This run uses the IHP SG13G2 PDK with a modified .lib file. The gates' delay, capacitance and power values were changed, so the results differ from those of the original IHP SG13G2. The other PDK files (.lef, .gds, wire RC) are unchanged.

File: src/rtl/intf_alu_seq.sv
// UART byte stream to ALU bridge: assembles A and B (NBYTES each, little-endian) plus an opcode, then returns the result LSB first.
// First o_tx_start comes ALU_LAT+1 cycles after the opcode byte; rx bytes are dropped while busy, and each result byte waits for an i_tx_done edge.
module intf_alu_seq #(
    parameter int SIZEDATA = 8,
    parameter int NBYTES   = 1,
    parameter int SIZEOP   = 6,
    parameter int ALU_LAT  = 2,
    parameter int TIMEOUT  = 1000,
    localparam int W       = SIZEDATA * NBYTES
) (
    input  logic                i_clock,
    input  logic                i_reset,
    input  logic                i_rx_done,
    input  logic [SIZEDATA-1:0] i_rx_data,
    input  logic                i_tx_done,
    input  logic [W-1:0]        i_alu_result,
    output logic [W-1:0]        o_alu_datoa,
    output logic [W-1:0]        o_alu_datob,
    output logic [SIZEOP-1:0]   o_alu_opcode,
    output logic [SIZEDATA-1:0] o_tx_data,
    output logic                o_tx_start,
    output logic                o_busy,
    output logic                o_error
);

    localparam int CMAX = (TIMEOUT > ALU_LAT) ? TIMEOUT : ALU_LAT;
    localparam int CW   = $clog2(CMAX + 1);
    localparam int BW   = (NBYTES > 1) ? $clog2(NBYTES) : 1;

    typedef enum logic [2:0] {
        S_IDLE, S_RX_A, S_RX_B, S_RX_OP, S_EXEC, S_TX, S_WAIT_TX
    } state_t;

    state_t        state_q, state_d;
    logic          rx_prev_q, tx_prev_q;
    logic          rx_edge, tx_edge, in_rx, timeout, byte_last, tx_last, lat_done, op_valid;
    logic [BW-1:0] byte_q, tx_idx_q;
    logic [CW-1:0] cnt_q;
    logic [W-1:0]  acc_q, acc_nxt, res_q;
    logic          error_q;

    assign rx_edge   = i_rx_done & ~rx_prev_q;
    assign tx_edge   = i_tx_done & ~tx_prev_q;
    assign in_rx     = (state_q == S_RX_A) || (state_q == S_RX_B) || (state_q == S_RX_OP);
    assign timeout   = in_rx && (cnt_q == CW'(TIMEOUT));
    assign byte_last = (byte_q == BW'(NBYTES - 1));
    assign tx_last   = (tx_idx_q == BW'(NBYTES - 1));
    assign lat_done  = (cnt_q == CW'(ALU_LAT - 1));
    assign o_tx_data = res_q[tx_idx_q*SIZEDATA +: SIZEDATA];
    assign o_error   = error_q;

    // Field under assembly with the incoming byte dropped into its slot.
    always_comb begin
        acc_nxt = acc_q;
        acc_nxt[byte_q*SIZEDATA +: SIZEDATA] = i_rx_data;
    end

    always_comb begin
        op_valid = 1'b0;
        case (i_rx_data[SIZEOP-1:0])
            SIZEOP'(6'b100000), SIZEOP'(6'b100010), SIZEOP'(6'b100100),
            SIZEOP'(6'b100101), SIZEOP'(6'b100110), SIZEOP'(6'b100111),
            SIZEOP'(6'b000011), SIZEOP'(6'b000010): op_valid = 1'b1;
            default: op_valid = 1'b0;
        endcase
    end

    always_ff @(posedge i_clock or negedge i_reset) begin
        if (!i_reset) state_q <= S_IDLE;
        else          state_q <= state_d;
    end

    // Timeout takes priority over a byte edge arriving in the same cycle.
    always_comb begin
        state_d = state_q;
        case (state_q)
            S_IDLE:    if (rx_edge) state_d = (NBYTES == 1) ? S_RX_B : S_RX_A;
            S_RX_A:    if (timeout) state_d = S_IDLE;
                       else if (rx_edge && byte_last) state_d = S_RX_B;
            S_RX_B:    if (timeout) state_d = S_IDLE;
                       else if (rx_edge && byte_last) state_d = S_RX_OP;
            S_RX_OP:   if (timeout) state_d = S_IDLE;
                       else if (rx_edge) state_d = op_valid ? S_EXEC : S_IDLE;
            S_EXEC:    if (lat_done) state_d = S_TX;
            S_TX:      state_d = S_WAIT_TX;
            S_WAIT_TX: if (tx_edge) state_d = tx_last ? S_IDLE : S_TX;
            default:   state_d = S_IDLE;
        endcase
    end

    always_comb begin
        o_busy     = (state_q == S_EXEC) || (state_q == S_TX) || (state_q == S_WAIT_TX);
        o_tx_start = (state_q == S_TX);
    end

    always_ff @(posedge i_clock or negedge i_reset) begin
        if (!i_reset) begin
            rx_prev_q    <= 1'b0;
            tx_prev_q    <= 1'b0;
            byte_q       <= '0;
            tx_idx_q     <= '0;
            cnt_q        <= '0;
            acc_q        <= '0;
            res_q        <= '0;
            error_q      <= 1'b0;
            o_alu_datoa  <= '0;
            o_alu_datob  <= '0;
            o_alu_opcode <= '0;
        end else begin
            rx_prev_q <= i_rx_done;
            tx_prev_q <= i_tx_done;
            // One counter serves as the inter-byte timer in RX and the latency timer in EXEC.
            if (in_rx)                 cnt_q <= (rx_edge || timeout) ? '0 : cnt_q + CW'(1);
            else if (state_q == S_EXEC) cnt_q <= cnt_q + CW'(1);
            else                       cnt_q <= '0;

            case (state_q)
                S_IDLE: if (rx_edge) begin
                    error_q <= 1'b0;
                    if (NBYTES == 1) begin
                        o_alu_datoa <= W'(i_rx_data);
                        byte_q      <= '0;
                    end else begin
                        acc_q  <= W'(i_rx_data);
                        byte_q <= BW'(1);
                    end
                end
                S_RX_A, S_RX_B: begin
                    if (timeout) begin
                        error_q <= 1'b1;
                        byte_q  <= '0;
                    end else if (rx_edge) begin
                        if (byte_last) begin
                            if (state_q == S_RX_A) o_alu_datoa <= acc_nxt;
                            else                   o_alu_datob <= acc_nxt;
                            byte_q <= '0;
                        end else begin
                            acc_q  <= acc_nxt;
                            byte_q <= byte_q + BW'(1);
                        end
                    end
                end
                S_RX_OP: begin
                    if (timeout)       error_q <= 1'b1;
                    else if (rx_edge) begin
                        if (op_valid) o_alu_opcode <= i_rx_data[SIZEOP-1:0];
                        else          error_q      <= 1'b1;
                    end
                end
                S_EXEC: if (lat_done) begin
                    res_q    <= i_alu_result;
                    tx_idx_q <= '0;
                end
                S_WAIT_TX: if (tx_edge && !tx_last) tx_idx_q <= tx_idx_q + BW'(1);
                default: ;
            endcase
        end
    end

endmodule

File: config.mk
export PLATFORM = ihp-sg13g2
export DESIGN_NAME = intf_alu_seq
export DESIGN_NICKNAME = d
export VERILOG_FILES = /design/src/rtl/intf_alu_seq.sv
export SDC_FILE = /design/constraint.sdc
export NUM_CORES = 1
export LEC_CHECK = 0
export ABC_AREA = 1
export BUFFER_PORTS_ARGS = -buffer_cell sg13g2_buf_2
export CAP_MARGIN = 5
export CORE_ASPECT_RATIO = 0.5
export CORE_MARGIN = 30
export CORE_UTILIZATION = 38
export DETAILED_ROUTE_END_ITERATION = 10
export GPL_TIMING_DRIVEN = 0
export LIB_FILES = /design/modified/sg13g2_stdcell_typ_1p20V_25C.lib
export PLACE_DENSITY = 0.62
export SYNTH_ARGS = -nofsm -noshare
export SYNTH_HDL_FRONTEND = slang
export SYNTH_SLANG_ARGS = --single-unit
File: constraint.sdc
create_clock -name i_clock -period 1.08 [get_ports i_clock]
set_input_delay 0.108 -clock i_clock [delete_from_list [all_inputs] [get_ports i_clock]]
set_output_delay 0.108 -clock i_clock [all_outputs]
set_load 0.05 [all_outputs]
File: ihp-sg13g2_excerpts/config.mk
# From ihp-sg13g2/config.mk (excerpt)
# The design's config.mk overrides what is set with ?=.
export DONT_USE_CELLS += \
sg13g2_lgcp_1 \
sg13g2_sighold \
sg13g2_slgcp_1 \
sg13g2_dfrbp_2
export IO_PLACER_V ?= Metal2
export IO_PLACER_H ?= Metal3
export CORE_MARGIN ?= 17.5
export PLACE_DENSITY ?= 0.65
export MIN_ROUTING_LAYER    ?= Metal2
export MAX_ROUTING_LAYER    ?= Metal5
File: ihp-sg13g2_excerpts/tech.lef
# From ihp-sg13g2/lef/sg13g2_tech.lef (excerpt)
LAYER Metal1
  TYPE ROUTING ;
  DIRECTION HORIZONTAL ;
  PITCH 0.42 ;
  WIDTH 0.16 ;
END Metal1
LAYER Metal2
  TYPE ROUTING ;
  DIRECTION VERTICAL ;
  PITCH 0.48 ;
  WIDTH 0.20 ;
END Metal2
LAYER Metal3
  TYPE ROUTING ;
  DIRECTION HORIZONTAL ;
  PITCH 0.42 ;
  WIDTH 0.20 ;
END Metal3
LAYER Metal4
  TYPE ROUTING ;
  DIRECTION VERTICAL ;
  PITCH 0.48 ;
  WIDTH 0.20 ;
END Metal4
LAYER Metal5
  TYPE ROUTING ;
  DIRECTION HORIZONTAL ;
  PITCH 0.42 ;
  WIDTH 0.20 ;
END Metal5
# From ihp-sg13g2/lef/sg13g2_stdcell.lef (excerpt)
SITE CoreSite
  CLASS CORE ;
  SIZE 0.48 BY 3.78 ;
END CoreSite
File: ihp-sg13g2_excerpts/setRC.tcl
# From ihp-sg13g2/setRC.tcl (excerpt)
# Resistance in kohm and capacitance in pF, per um of wire. Final timing uses extracted values instead.
set_layer_rc -layer Metal2 -resistance 2.53519E-03 -capacitance 1.69121E-04
set_layer_rc -layer Metal3 -resistance 1.54329E-03 -capacitance 1.82832E-04
set_layer_rc -layer Metal4 -resistance 6.31424E-04 -capacitance 1.66454E-04
set_layer_rc -layer Metal5 -resistance 6.84051E-04 -capacitance 8.57431E-05
set_wire_rc -signal -resistance 2.07259E-03 -capacitance 1.73072E-04
set_wire_rc -clock -resistance 2.48603E-03 -capacitance 1.44812E-04
File: ihp-sg13g2_excerpts/modified/cells.lib
/* Modified .lib (not the original IHP SG13G2 values) */
/* An excerpt, not the whole library; the values are the modified ones that the flow read. It holds,
   for a selection of cell families, the type with the most instances after synthesis (run 1). Some
   cells of the worst setup path after layout (run 1) are included. Delay tables are given for some
   arcs of that path, cut to the rows and columns near its slews and loads. Of an arc's conditions,
   only those that set its delay on the path are kept. Further tables are examples, with their first
   few index points only. Other cells, attributes and tables are omitted. */
/* /design/modified/sg13g2_stdcell_typ_1p20V_25C.lib (modified) */
library (sg13g2_stdcell_typ_1p20V_25C) {
  delay_model : table_lookup;
  capacitive_load_unit (1,pf);
  leakage_power_unit : "1pW";
  time_unit : "1ns";
  voltage_unit : "1V";
  input_threshold_pct_fall : 50;
  input_threshold_pct_rise : 50;
  nom_voltage : 1.2;
  output_threshold_pct_fall : 50;
  output_threshold_pct_rise : 50;
  slew_lower_threshold_pct_fall : 20;
  slew_lower_threshold_pct_rise : 20;
  slew_upper_threshold_pct_fall : 80;
  slew_upper_threshold_pct_rise : 80;
  power_lut_template (POWER_7x7ds1) {
    variable_1 : input_transition_time;
    variable_2 : total_output_net_capacitance;
  }
  lu_table_template (TIMING_DELAY_7x7ds1) {
    variable_1 : input_net_transition;
    variable_2 : total_output_net_capacitance;
  }
  power_lut_template (passive_POWER_7x1ds1) {
    variable_1 : input_transition_time;
  }
  cell (sg13g2_a21o_1) {
    area : 12.7008;
    cell_leakage_power : 94.9776;
    pin (X) {
      direction : "output";
      function : "((A1*A2)+B1)";
      timing () {
        related_pin : "A1";
        timing_sense : positive_unate;
        timing_type : combinational;
        cell_rise (TIMING_DELAY_7x7ds1) {
          index_1 ("0.0186, 0.0966");
          index_2 ("0.001, 0.0234, 0.039");
          values ( \
            "0.0969224, 0.181752, 0.234568", \
            "0.139972, 0.224951, 0.277741" \
          );
        }
      }
    }
    pin (A1) {
      direction : "input";
      capacitance : 0.00298934;
    }
    pin (A2) {
      direction : "input";
      capacitance : 0.00308807;
    }
    pin (B1) {
      direction : "input";
      capacitance : 0.00289479;
    }
  }
  cell (sg13g2_buf_16) {
    area : 45.36;
    pin (X) {
      direction : "output";
      function : "A";
      timing () {
        related_pin : "A";
        timing_sense : positive_unate;
        timing_type : combinational;
        cell_rise (TIMING_DELAY_7x7ds1) {
          index_1 ("0.0186, 0.0966");
          index_2 ("0.001, 0.3744, 0.624");
          values ( \
            "0.0537308, 0.124744, 0.167043", \
            "0.0898656, 0.162025, 0.204234" \
          );
        }
      }
    }
    pin (A) {
      direction : "input";
      capacitance : 0.0153449;
    }
  }
  cell (sg13g2_buf_8) {
    area : 23.5872;
    cell_leakage_power : 755.032;
    pin (X) {
      direction : "output";
      function : "A";
    }
    pin (A) {
      direction : "input";
      capacitance : 0.0077092;
    }
  }
  cell (sg13g2_dfrbpq_1) {
    area : 48.9888;
    cell_leakage_power : 566.673;
    pin (Q) {
      direction : "output";
      function : "IQ";
    }
    pin (CLK) {
      direction : "input";
      capacitance : 0.00240962;
      internal_power () {
        rise_power (passive_POWER_7x1ds1) {
          index_1 ("0.0186, 0.0966, 0.174");
          values ( \
            "0.0101631, 0.00980766, 0.00983195" \
          );
        }
      }
    }
    pin (D) {
      direction : "input";
      capacitance : 0.00123507;
    }
    pin (RESET_B) {
      direction : "input";
      capacitance : 0.00442539;
    }
    ff (IQ,IQN) {
      clear : "RESET_B'";
      clocked_on : "CLK";
      next_state : "D";
    }
  }
  cell (sg13g2_dfrbpq_2) {
    area : 50.8032;
    pin (Q) {
      direction : "output";
      function : "IQ";
      timing () {
        related_pin : "CLK";
        timing_sense : non_unate;
        timing_type : rising_edge;
        cell_rise (TIMING_DELAY_7x7ds1) {
          index_1 ("0.0186, 0.0966");
          index_2 ("0.001, 0.0468, 0.078");
          values ( \
            "0.15743, 0.22489, 0.265836", \
            "0.192726, 0.260178, 0.301092" \
          );
        }
      }
    }
    pin (CLK) {
      direction : "input";
      capacitance : 0.00241778;
    }
    pin (D) {
      direction : "input";
      capacitance : 0.00123825;
    }
    pin (RESET_B) {
      direction : "input";
      capacitance : 0.00446373;
    }
    ff (IQ,IQN) {
      clear : "RESET_B'";
      clocked_on : "CLK";
      next_state : "D";
    }
  }
  cell (sg13g2_inv_1) {
    area : 5.4432;
    cell_leakage_power : 47.2524;
    pin (Y) {
      direction : "output";
      function : "!(A)";
      timing () {
        related_pin : "A";
        timing_sense : negative_unate;
        timing_type : combinational;
        cell_rise (TIMING_DELAY_7x7ds1) {
          index_1 ("0.0186, 0.0966");
          index_2 ("0.001, 0.0234, 0.039");
          values ( \
            "0.0154235, 0.0636727, 0.0961028", \
            "0.0298751, 0.0955342, 0.129256" \
          );
        }
      }
      internal_power () {
        related_pin : "A";
        rise_power (POWER_7x7ds1) {
          index_1 ("0.0186, 0.0966");
          index_2 ("0.001, 0.0234");
          values ( \
            "0.0020498, 0.00263592", \
            "0.00204919, 0.00230965" \
          );
        }
      }
    }
    pin (A) {
      direction : "input";
      capacitance : 0.00226529;
    }
  }
  cell (sg13g2_mux2_1) {
    area : 18.144;
    cell_leakage_power : 234.022;
    pin (X) {
      direction : "output";
      function : "(!S*A0)+(S*A1)";
      timing () {
        related_pin : "S";
        timing_sense : negative_unate;
        timing_type : combinational;
        when : "(A0 * !A1)";
        cell_fall (TIMING_DELAY_7x7ds1) {
          index_1 ("0.0186, 0.0966, 0.174");
          index_2 ("0.001, 0.0234");
          values ( \
            "0.15524, 0.229246", \
            "0.192631, 0.266557", \
            "0.216458, 0.290251" \
          );
        }
      }
    }
    pin (A0) {
      direction : "input";
      capacitance : 0.00266933;
    }
    pin (A1) {
      direction : "input";
      capacitance : 0.00276923;
    }
    pin (S) {
      direction : "input";
      capacitance : 0.0048483;
    }
  }
  cell (sg13g2_nand2_1) {
    area : 7.2576;
    cell_leakage_power : 68.2463;
    pin (Y) {
      direction : "output";
      function : "!(A*B)";
      internal_power () {
        related_pin : "B";
        rise_power (POWER_7x7ds1) {
          index_1 ("0.0186, 0.0966");
          index_2 ("0.001, 0.0234");
          values ( \
            "0.00262787, 0.00282663", \
            "0.00242235, 0.00264324" \
          );
        }
      }
    }
    pin (A) {
      direction : "input";
      capacitance : 0.00300137;
    }
    pin (B) {
      direction : "input";
      capacitance : 0.00309724;
    }
  }
  cell (sg13g2_nand3_1) {
    area : 9.072;
    pin (Y) {
      direction : "output";
      function : "!(A*B*C)";
      timing () {
        related_pin : "B";
        timing_sense : negative_unate;
        timing_type : combinational;
        cell_fall (TIMING_DELAY_7x7ds1) {
          index_1 ("0.0186, 0.0966");
          index_2 ("0.001, 0.0234, 0.039");
          values ( \
            "0.0538479, 0.190529, 0.28446", \
            "0.0800939, 0.225296, 0.3197" \
          );
        }
      }
    }
    pin (A) {
      direction : "input";
      capacitance : 0.00299496;
    }
    pin (B) {
      direction : "input";
      capacitance : 0.00312987;
    }
    pin (C) {
      direction : "input";
      capacitance : 0.00309834;
    }
  }
  cell (sg13g2_nor2_1) {
    area : 7.2576;
    cell_leakage_power : 83.7527;
    pin (Y) {
      direction : "output";
      function : "!(A+B)";
    }
    pin (A) {
      direction : "input";
      capacitance : 0.00304068;
    }
    pin (B) {
      direction : "input";
      capacitance : 0.00291906;
    }
  }
  cell (sg13g2_nor2_2) {
    area : 10.8864;
    pin (Y) {
      direction : "output";
      function : "!(A+B)";
      timing () {
        related_pin : "A";
        timing_sense : negative_unate;
        timing_type : combinational;
        cell_rise (TIMING_DELAY_7x7ds1) {
          index_1 ("0.0186, 0.0966, 0.174");
          index_2 ("0.001, 0.0234, 0.039");
          values ( \
            "0.0472735, 0.127444, 0.181872", \
            "0.0752737, 0.164278, 0.219661", \
            "0.0895085, 0.192876, 0.25149" \
          );
        }
      }
    }
    pin (A) {
      direction : "input";
      capacitance : 0.00580332;
    }
    pin (B) {
      direction : "input";
      capacitance : 0.00560432;
    }
  }
  cell (sg13g2_o21ai_1) {
    area : 9.072;
    cell_leakage_power : 97.5128;
    pin (Y) {
      direction : "output";
      function : "!((A1+A2)*B1)";
      timing () {
        related_pin : "A1";
        timing_sense : negative_unate;
        timing_type : combinational;
        cell_rise (TIMING_DELAY_7x7ds1) {
          index_1 ("0.0966, 0.174");
          index_2 ("0.001, 0.0234");
          values ( \
            "0.0772321, 0.207386", \
            "0.092246, 0.22985" \
          );
        }
      }
    }
    pin (A1) {
      direction : "input";
      capacitance : 0.00330412;
    }
    pin (A2) {
      direction : "input";
      capacitance : 0.00327379;
    }
    pin (B1) {
      direction : "input";
      capacitance : 0.00314544;
    }
  }
  cell (sg13g2_xnor2_1) {
    area : 14.5152;
    cell_leakage_power : 210.348;
    pin (Y) {
      direction : "output";
      function : "!(A^B)";
      timing () {
        related_pin : "A";
        timing_sense : non_unate;
        timing_type : combinational;
        cell_rise (TIMING_DELAY_7x7ds1) {
          index_1 ("0.0186, 0.0966, 0.174");
          index_2 ("0.001, 0.0234");
          values ( \
            "0.0375333, 0.128626", \
            "0.0565371, 0.150822", \
            "0.0683426, 0.169993" \
          );
        }
      }
    }
    pin (A) {
      direction : "input";
      capacitance : 0.00494718;
    }
    pin (B) {
      direction : "input";
      capacitance : 0.00447771;
    }
  }
}
The following results are with the modified .lib, not the original.
# The excerpt's cells in the synthesized netlist (run 1)
[synth_cells_by_type]
columns = ["cell_type", "n", "total_area_um2"]
rows = [
  ["nand2_1", 49, 355.6],
  ["dfrbpq_1", 47, 2302.5],
  ["inv_1", 47, 255.8],
  ["nand3_1", 25, 226.8],
  ["o21ai_1", 24, 217.7],
  ["nor2_1", 15, 108.9],
  ["mux2_1", 10, 181.4],
  ["nor2_2", 5, 54.4],
  ["xnor2_1", 2, 29.0],
  ["buf_8", 1, 23.6],
  ["a21o_1", 1, 12.7],
  ["types not in the excerpt (12)", 26, 274.0],
  ["all cells", 252, 4042.5],
]

# Slew, load and delay along the final worst setup path (run 1)
# Extracted parasitics: loads include the wires, and delays are computed at the effective capacitance, not at the whole load.
[layout_launch]
kind = "register to register"
launch_clk_at_ns = 0.1603
[layout_path_arcs]
columns = ["cell_type", "arc", "edge_in_out", "input_wire_delay_ns", "input_slew_ns", "fanout", "load_cap_pF", "cell_delay_ns", "t_out_ns"]
rows = [
  ["dfrbpq_2", "CLK to Q", "rise to rise", 0.0000, 0.0284, 4, 0.0250, 0.1972, 0.3575],
  ["nand2_2", "B to Y", "rise to fall", 0.0002, 0.0586, 1, 0.0084, 0.0635, 0.4212],
  ["nor2_2", "A to Y", "fall to rise", 0.0001, 0.0432, 1, 0.0039, 0.0669, 0.4882],
  ["nand3_1", "B to Y", "rise to fall", 0.0000, 0.0442, 2, 0.0146, 0.1467, 0.6349],
  ["o21ai_1", "A1 to Y", "fall to rise", 0.0003, 0.1428, 2, 0.0142, 0.1654, 0.8006],
  ["buf_8", "A to X", "rise to rise", 0.0002, 0.1419, 2, 0.0204, 0.1112, 0.9121],
  ["buf_16", "A to X", "rise to rise", 0.0002, 0.0280, 8, 0.0415, 0.0656, 0.9778],
  ["mux2_1", "S to X", "rise to fall", 0.0007, 0.0233, 1, 0.0018, 0.1602, 1.1388],
]
[layout_capture]
arrival_ns = 1.1388
required_time_ns = 1.1263
path_slack_ns = -0.0124

The following results are with the modified .lib, not the original.
==> results of run 1 <==
[kinds of logic (layout without fill, tap and decap cells)]
| kind of cell | count (synthesis) | after routing |
|---|---|---|
| xor gates and xnor gates | 2 | 2 |
| AOI/OAI and AO/OA | 26 | 26 |
| buffers and inverters | 52 | 148 |
| muxes | 12 | 12 |
| and+or+nand+nor | 113 | 113 |
| DFF | 47 | 47 |
[final cells by class]
type	instances	area, um^2	share of cell area [%]
Sequential cell	47	2324	44.79
Clock buffer	10	221.4	4.266
Inverter	50	293.9	5.664
Timing Repair Buffer	86	829.2	15.98
Multi-Input combinational cell	153	1488	28.67
Buffer	2	32.66	0.6294
[per-stage QoR]
step           util (%)  total power [mW]  setup slack (ns)
5_1_grt           49.68             3.744          -0.08724
3_3_place_gp      43.22             2.349           -0.1238
2_1_floorplan         -             2.255           0.04704
4_1_cts           47.51             3.674          0.001216
6_report          49.68             3.645          -0.01243
3_5_place_dp      44.12             2.364           -0.3573
[repair_timing]
item | 4_1_cts | 5_1_grt
setup endpoints to repair | 29 | 41
pin swaps | 7 | 14
hold endpoints to repair | 0 | 0
gates resized for setup | 23 | 30
setup buffers | 6 | 16
[sequential cells by signal, indices dropped and copies added, names as in the netlist]
register / cells
o_alu_datoa: 8
tx_prev_q: 1
cnt_q: 10
rx_prev_q: 1
tx_idx_q: 1
o_error: 1
o_alu_datob: 8
o_alu_opcode: 6
state_q: 3
res_q: 8
[how the worst min path moves through the flow]
stage,endpoint,slack [ns],depth (start not counted)
after detailed placement,rx_prev_q$_DFF_PN0_,0.20,1
after CTS,rx_prev_q$_DFF_PN0_,0.03,1
after floorplan,rx_prev_q$_DFF_PN0_,0.14,0
after global routing,tx_prev_q$_DFF_PN0_,0.02,1
after global placement,rx_prev_q$_DFF_PN0_,0.20,1
final,tx_prev_q$_DFF_PN0_,0.04,1
[per-layer routing]
metal | vias to the layer above | GRT usage [%] | wire length, um
Metal2 | 834 | 10.77 | 5168
Metal4 | 0 | 0 | 98
Metal5 | - | 0 | 0
Metal3 | 27 | 6.071 | 3248
Metal1 | 1025 | - | -
[cells in the final DEF, fill, tap and decap left out, drive strengths merged, types with 2 or more instances in the layout]
master	Yosys	final
buf	2	98
dfrbpq	47	47
inv	50	50
mux2	12	12
nand2	54	54
nand2b	7	7
nand3	25	25
nor2	20	20
nor2b	3	3
nor3	2	2
o21ai	24	24
xnor2	2	2
[power by group through the flow]
stage                     Clock [mW]  Combinational [mW]  Sequential (mW)
after floorplan                    0              0.0302             2.23
after global placement             0               0.180             2.17
after detailed placement           0               0.194             2.17
after CTS                       1.32               0.195             2.15
after global routing            1.38               0.206             2.16
final                           1.30               0.191             2.16
[critical path, stage by stage (launching register included)]
cell,delay (ns)
dfrbpq_2,0.20
nand2_2,0.06
nor2_2,0.07
nand3_1,0.15
o21ai_1,0.17
buf_8,0.11
buf_16,0.07
mux2_1,0.16
==> impl_results.md, run 1 <==
- Cell with the most instances after synthesis: nand2_1
- Int Pwr: around 3.1 mW
- Fillcell total: 621
- Yosys warns: 1
- R2r setup slk: -0.01 ns
- Iter 0 DRT Violations: 78
- Vias in the first global route: 1,925
- Tmin final: 1.092 ns
- Synth area leader: dfrbpq_1
- Post-synthesis compound-gate area fraction: 5.925%
- Sw Ratio: 14.25%
- Max-fanout violation count: 0
- Mapped Nets: 272
- RSZ-0062 raised after global routing: yes
- Crit. End Element: register
- Netlist Area Pre-Place: 4042 um^2
- Top cells by area, synth: dfrbpq_1 57%, nand2_1 8.8%, inv_1 6.3%
- Logic pwr share: around 5.2%
- First-pass iteration count of the detailed router: 4
- Tap Count: 0
- Layout Nets: approximately 370
- I/O Buffers: 52
- Synth cell count leaders: 49 x nand2_1, 47 x dfrbpq_1, 47 x inv_1
- DR DRC count: 0
- Clk sinks: 47
- Share of cells above drive strength 1: between 30% and 40%
- F_max: 915.4 MHz
- Multiplexer share of the synthesized area: 5.476%
- WL/cell: 24.47 um
- Final Hold Fails: 0
- Worst path arrival time: 1.14 ns
- Hold buffers post-CTS: 0
- Xor/xnor share of the synthesized area: 0.7181%
- Critical path class: reg2reg
- DP Wirelength: between 6 and 7 mm
- Clock Skews: 0.004738 ns
- Sw Pwr: 0.5194 mW
- CTS tree: built
- RR Endpoint: o_alu_datoa[4]$_DFFE_PN0P_
- Worst endpoint required time: ~1.1 ns
- Hold Path Class: in2reg
- Startpoint Class: register
- Final Max Tran Viols: 0
- Area grow syn2layout: 28.37%
- Tightest Pin Transition: 0.2109 ns
- Max Root-Sink Buffers: 2
- Setup Viol. Count Final: 2
- Simple logic cell fraction of the synthesized area: 23.16%
- WL final: approximately 8.5 mm
- Final critical-path share of the clock period: 101.2%
- Clk slew on worst S/H paths: 0.03 ns
- Power Density: 702.4 nW/um^2
- Layout Cells excl Fill: 348
- Design Area, Final: 5189 um^2
- Vias per cell: around 5.4
- Clock latency at the later pin of the worst-skew pair: 0.16 ns
- Diode count: 0
- Antenna violations before repair: 0
- Yosys reg bits: 47
- Sequential share of power: 59.2%
- Post-synthesis sequential area ratio: approximately 57%
- Most used flip-flop cell after synthesis: dfrbpq_1
- Setup crit start: cnt_q[3]$_DFF_PN0_
- Post-Place Cells: about 320
- Clock share of power: 35.6%
- Top-area cell type share of the netlist area: a little under three fifths
- Setup TNS: -0.02071 ns
- Remaining global-route overflow: 0
- Setup WS post-layout: -0.01243 ns
- FF-to-FF Start: cnt_q[3]$_DFF_PN0_
- Die area: 27,370 um^2
- Critical path fanouts, max: 8
- H-tree depth: 3
- P_leak: 413.1 nW
- Core Area: 10,450 um^2
- Worst hold slack: between 0.03 and 0.04 ns
- Outcome: complete, but fails checks
- Hold wc startpoint: i_tx_done
- Root Driver: buf_8
- GRT Overall Usage: 4.077%
- Crit path to: o_alu_datoa[4]$_DFFE_PN0P_
- Largest net degree at the start of global routing: 9
- Worst R2R Path Depth: 7
- Global-route wire length before repair: 12.54 mm
- Post-synthesis cell type count: 23
- GP Congestion: 0.4856
- IO Count: 53
- Placed inst area: 4609 um^2
- Die Y: roughly 130 um
- Antenna viol nets, final: 0
- Total vias in the final route: 1,886
- Cells after Synth: 252
- Num CTS Buffers: 9
- Syn_area_per_cell: 16.04 um^2
- Slew margin rel.: 91.59%
- Max_cap viols: 0
- Initial Util: 38.70%
- Main combinational cell family by area after synthesis: simple AND/OR/NAND/NOR gates
- Cell Rows: 19
- Die width: 205.9 um
- Max VDD drop: 6188 uV
- Failing checks: negative setup slack
(Power assumes the default switching activity.)
==> run 2, diff against run 1 <==
- ABC_AREA: 1 -> 0
- PLACE_DENSITY: 0.62 -> 0.63
The following results are with the modified .lib, not the original.
==> impl_results.md, run 2 <==
- Outcome: complete, but fails checks
- Failing checks: negative setup slack
- Most common cell after layout, fill and taps aside: buf_2
- Placed inst area: 4342 um^2 (-5.8%)
- Mapped Nets: 194 (-29%)
- Yosys reg bits: 47 (unchanged)
- Hold endpoint: tx_prev_q$_DFF_PN0_
- Vias per cell: 5.824 (+7.5%)
- Cell Rows: 18 (-1)
- Fillcell total: 525 (-15%)
- RR Endpoint: o_alu_datob[1]$_DFFE_PN0P_
- Reg with most FFs: cnt_q
- Cells after Synth: 174 (-31%)
- Remaining global-route overflow: 0 (unchanged)
- Design Area, Final: 4953 um^2 (-4.5%)
- Synth area leader: dfrbpq_1
- Diode count: 0 (unchanged)
- Worst Hold Path Cells: 1 (unchanged)
- First-pass iteration count of the detailed router: 4 (unchanged)
- Final critical-path share of the clock period: 105.7% (+4.5 points)
- Post-Place Cells: 238 (-25%)
- Clock share of power: 20.8% (-15 points)
- Setup Viol. Count Final: 26 (+24)
- Initial Util: 39.42% (+0.72 points)
- Share of cells above drive strength 1: 37.50% (+2.2 points)
- Iter 0 DRT Violations: 83 (+6.4%)
- Max VDD drop: 10,670 uV (+72%)
- Final Max Tran Viols: 0 (unchanged)
- Startpoint Class: register
- Max-fanout violation count: 0 (unchanged)
- Hold wc startpoint: i_tx_done
- Setup WS post-layout: -0.06141 ns (-0.04897 ns)
- Die area: 26,210 um^2 (-4.2%)
- Max Root-Sink Buffers: 2 (unchanged)
- I/O Buffers: 52 (unchanged)
- H-tree depth: 3 (unchanged)
- Core Area: 9569 um^2 (-8.4%)
- Post-synthesis cell type count: 31 (+35%)
- Antenna viol nets, final: 0 (unchanged)
- Global-route wire length before repair: 11.78 mm (-6.0%)
- Layout Cells excl Fill: 272 (-22%)
- Antenna violations before repair: 0 (unchanged)
- Worst hold slack: 0.04715 ns (+0.01185 ns)
- Worst R2R Path Depth: 8 (+1)
- WL/cell: 29.44 um (+20%)
- Metal2 Use GR: 10.33% (-0.44 points)
- Max reg flops: 10 (unchanged)
- Area of the multi-input gates: 1450 um^2 (-2.6%)
- Sw Pwr: 1.830 mW (+250%)
- Worst path arrival time: 1.18 ns (+0.04 ns)
- GRT Overall Usage: 4.051% (-0.026 points)
- Most used flip-flop cell after synthesis: dfrbpq_1
- Top-area cell type share of the netlist area: 61.04% (+4.1 points)
- DR DRC count: 0 (unchanged)
- Num CTS Buffers: 9 (unchanged)
- GRT Max-Usage Layer: Metal2
- Int Pwr: 4.814 mW (+54%)
- Clk slew on worst S/H paths: 0.03 ns (about the same)
- Clock Skews: 0.005105 ns (+0.0003671 ns)
- Power Density: 1341 nW/um^2 (+91%)
- Synth cell count leaders: 47 x dfrbpq_1, 27 x mux2_1, 19 x nor2_1
- RSZ-0062 raised after global routing: yes
- Die width: 200.9 um (-2.4%)
- Sw Ratio: 27.54% (+13 points)
- Logic pwr share: 33.3% (+28 points)
- WL final: 8.009 mm (-5.9%)
- Final Hold Fails: 0 (unchanged)
- CTS tree: built
- F_max: 876.1 MHz (-4.3%)
- Critical path fanouts, max: 8 (unchanged)
- Worst endpoint required time: 1.12 ns (about the same)
- Yosys warns: 1 (unchanged)
- Hold Path Class: in2reg
- Clock latency at the later pin of the worst-skew pair: 0.16 ns (about the same)
- Tightest Pin Transition: 0.2199 ns (+0.009058 ns)
- Max_cap viols: 0 (unchanged)
- Sequential share of power: 45.9% (-13 points)
- Crit. End Element: register
- Tap Count: 0 (unchanged)
- Top cells by area, synth: dfrbpq_1 61%, mux2_1 13%, nor2_1 3.7%
- Metal4 Resource Use GR: 0% (unchanged)
- Die Y: 130.5 um (-1.9%)
- Register area: 2319 um^2 (-0.23%)
- Hold buffers post-CTS: 0 (unchanged)
- Tmin final: 1.141 ns (+0.04897 ns)
- GP Congestion: 0.5139 (+5.8%)
- Clk sinks: 47 (unchanged)
- Root Driver: buf_8
- Vias in the first global route: 1,692 (-12%)
- Setup TNS: -0.8560 ns (-0.8353 ns)
- Largest net degree at the start of global routing: 9 (unchanged)
- Layout Nets: 288 (-22%)
- P_leak: 375.0 nW (-9.2%)
- Total vias in the final route: 1,584 (-16%)
- Cell with the most instances after synthesis: dfrbpq_1
- Area grow syn2layout: 31.31%
- IO Count: 53 (unchanged)
- Netlist Area Pre-Place: 3772 um^2 (-6.7%)
- Metal3 Track Usage GR: 6.267% (+0.20 points)
- Most frequent cells in the layout: 59 x buf_2, 38 x dfrbpq_1, 27 x buf_1, 27 x mux2_1, 17 x nor2_1
- R2r setup slk: -0.06 ns (-0.05 ns)
- Post-synthesis sequential area ratio: 61.04% (+4.1 points)
- Slew margin rel.: 91.23% (-0.36 points)
- DP Wirelength: 5.929 mm (-9.7%)
- Syn_area_per_cell: 21.68 um^2 (+35%)
- FF-to-FF Start: cnt_q[5]$_DFF_PN0_
- Critical path class: reg2reg
## run 2: power by group through the flow
stage / registers [mW] / logic (mW) / clock network, mW
floorplan: 3.76 / 0.559 / 0
finish: 3.05 / 2.22 / 1.38
global route: 3.09 / 2.35 / 1.46
CTS: 3.05 / 2.18 / 1.40
global placement: 3.05 / 1.93 / 0
detailed placement: 3.07 / 1.97 / 0
## run 2: kinds of logic (layout without fill, tap and decap cells)
kind of cell	Yosys count	count (layout)	synth area share [%]
AOI/OAI and AO/OA	15	15	4.135
buffers and inverters	10	108	1.972
DFF	47	47	61.04
xor gates and xnor gates	9	9	3.463
muxes	27	27	12.99
and+or+nand+nor	66	66	16.40
## run 2: worst max-delay path, stage by stage, from the launching register on
cell and delay [ns]:
dfrbpq_2 0.21, and3_1 0.12, nand4_1 0.10, buf_2 0.11, buf_1 0.07, nand4_1 0.06, buf_4 0.11, buf_16 0.07
mux2_1 0.17
## run 2: stage by stage
| step | setup slack (ns) | utilization, % | power (mW) |
|---|---|---|---|
| 2_1_floorplan | -0.04385 | - | 4.316 |
| 3_3_place_gp | -0.2125 | 44.46 | 4.980 |
| 3_5_place_dp | -0.3858 | 45.37 | 5.038 |
| 4_1_cts | -0.05273 | 50.66 | 6.632 |
| 5_1_grt | -0.1302 | 51.76 | 6.901 |
| 6_report | -0.06141 | 51.76 | 6.644 |
## run 2: layer usage
metal   vias to the layer above  part of all wire (%)  wire length, um
Metal1                      836                     -                -
Metal2                      736                    58             4674
Metal3                       12                    41             3259
Metal4                        0                  0.92               74
Metal5                        -                     0                0
## run 2: how the worst max path moves through the flow
stage | cells after the start | slack, ns | end | start
CTS | 6 | -0.05 | res_q[4]$_DFFE_PN0P_ | cnt_q[4]$_DFF_PN0_
finish | 8 | -0.06 | o_alu_datob[1]$_DFFE_PN0P_ | cnt_q[5]$_DFF_PN0_
global placement | 5 | -0.21 | o_alu_datoa[5]$_DFFE_PN0P_ | cnt_q[5]$_DFF_PN0_
global route | 8 | -0.13 | o_alu_datob[1]$_DFFE_PN0P_ | cnt_q[2]$_DFF_PN0_
detailed placement | 6 | -0.39 | o_alu_datob[1]$_DFFE_PN0P_ | cnt_q[1]$_DFF_PN0_
floorplan | 4 | -0.04 | res_q[0]$_DFFE_PN0P_ | cnt_q[0]$_DFF_PN0_
## run 2: final cells by class
type	instances	share of cell area [%]
flip-flops and latches	47	46.81
multi-input cells	117	29.27
repair buffers	86	17.55
clock buffers	15	5.201
plain buffers	2	0.6227
inverters	5	0.5495
## run 2: what timing repair did
item	CTS	global route
resized for setup	20	11
setup buffers	18	4
endpoints found under the setup margin	42	41
pin swaps	11	10
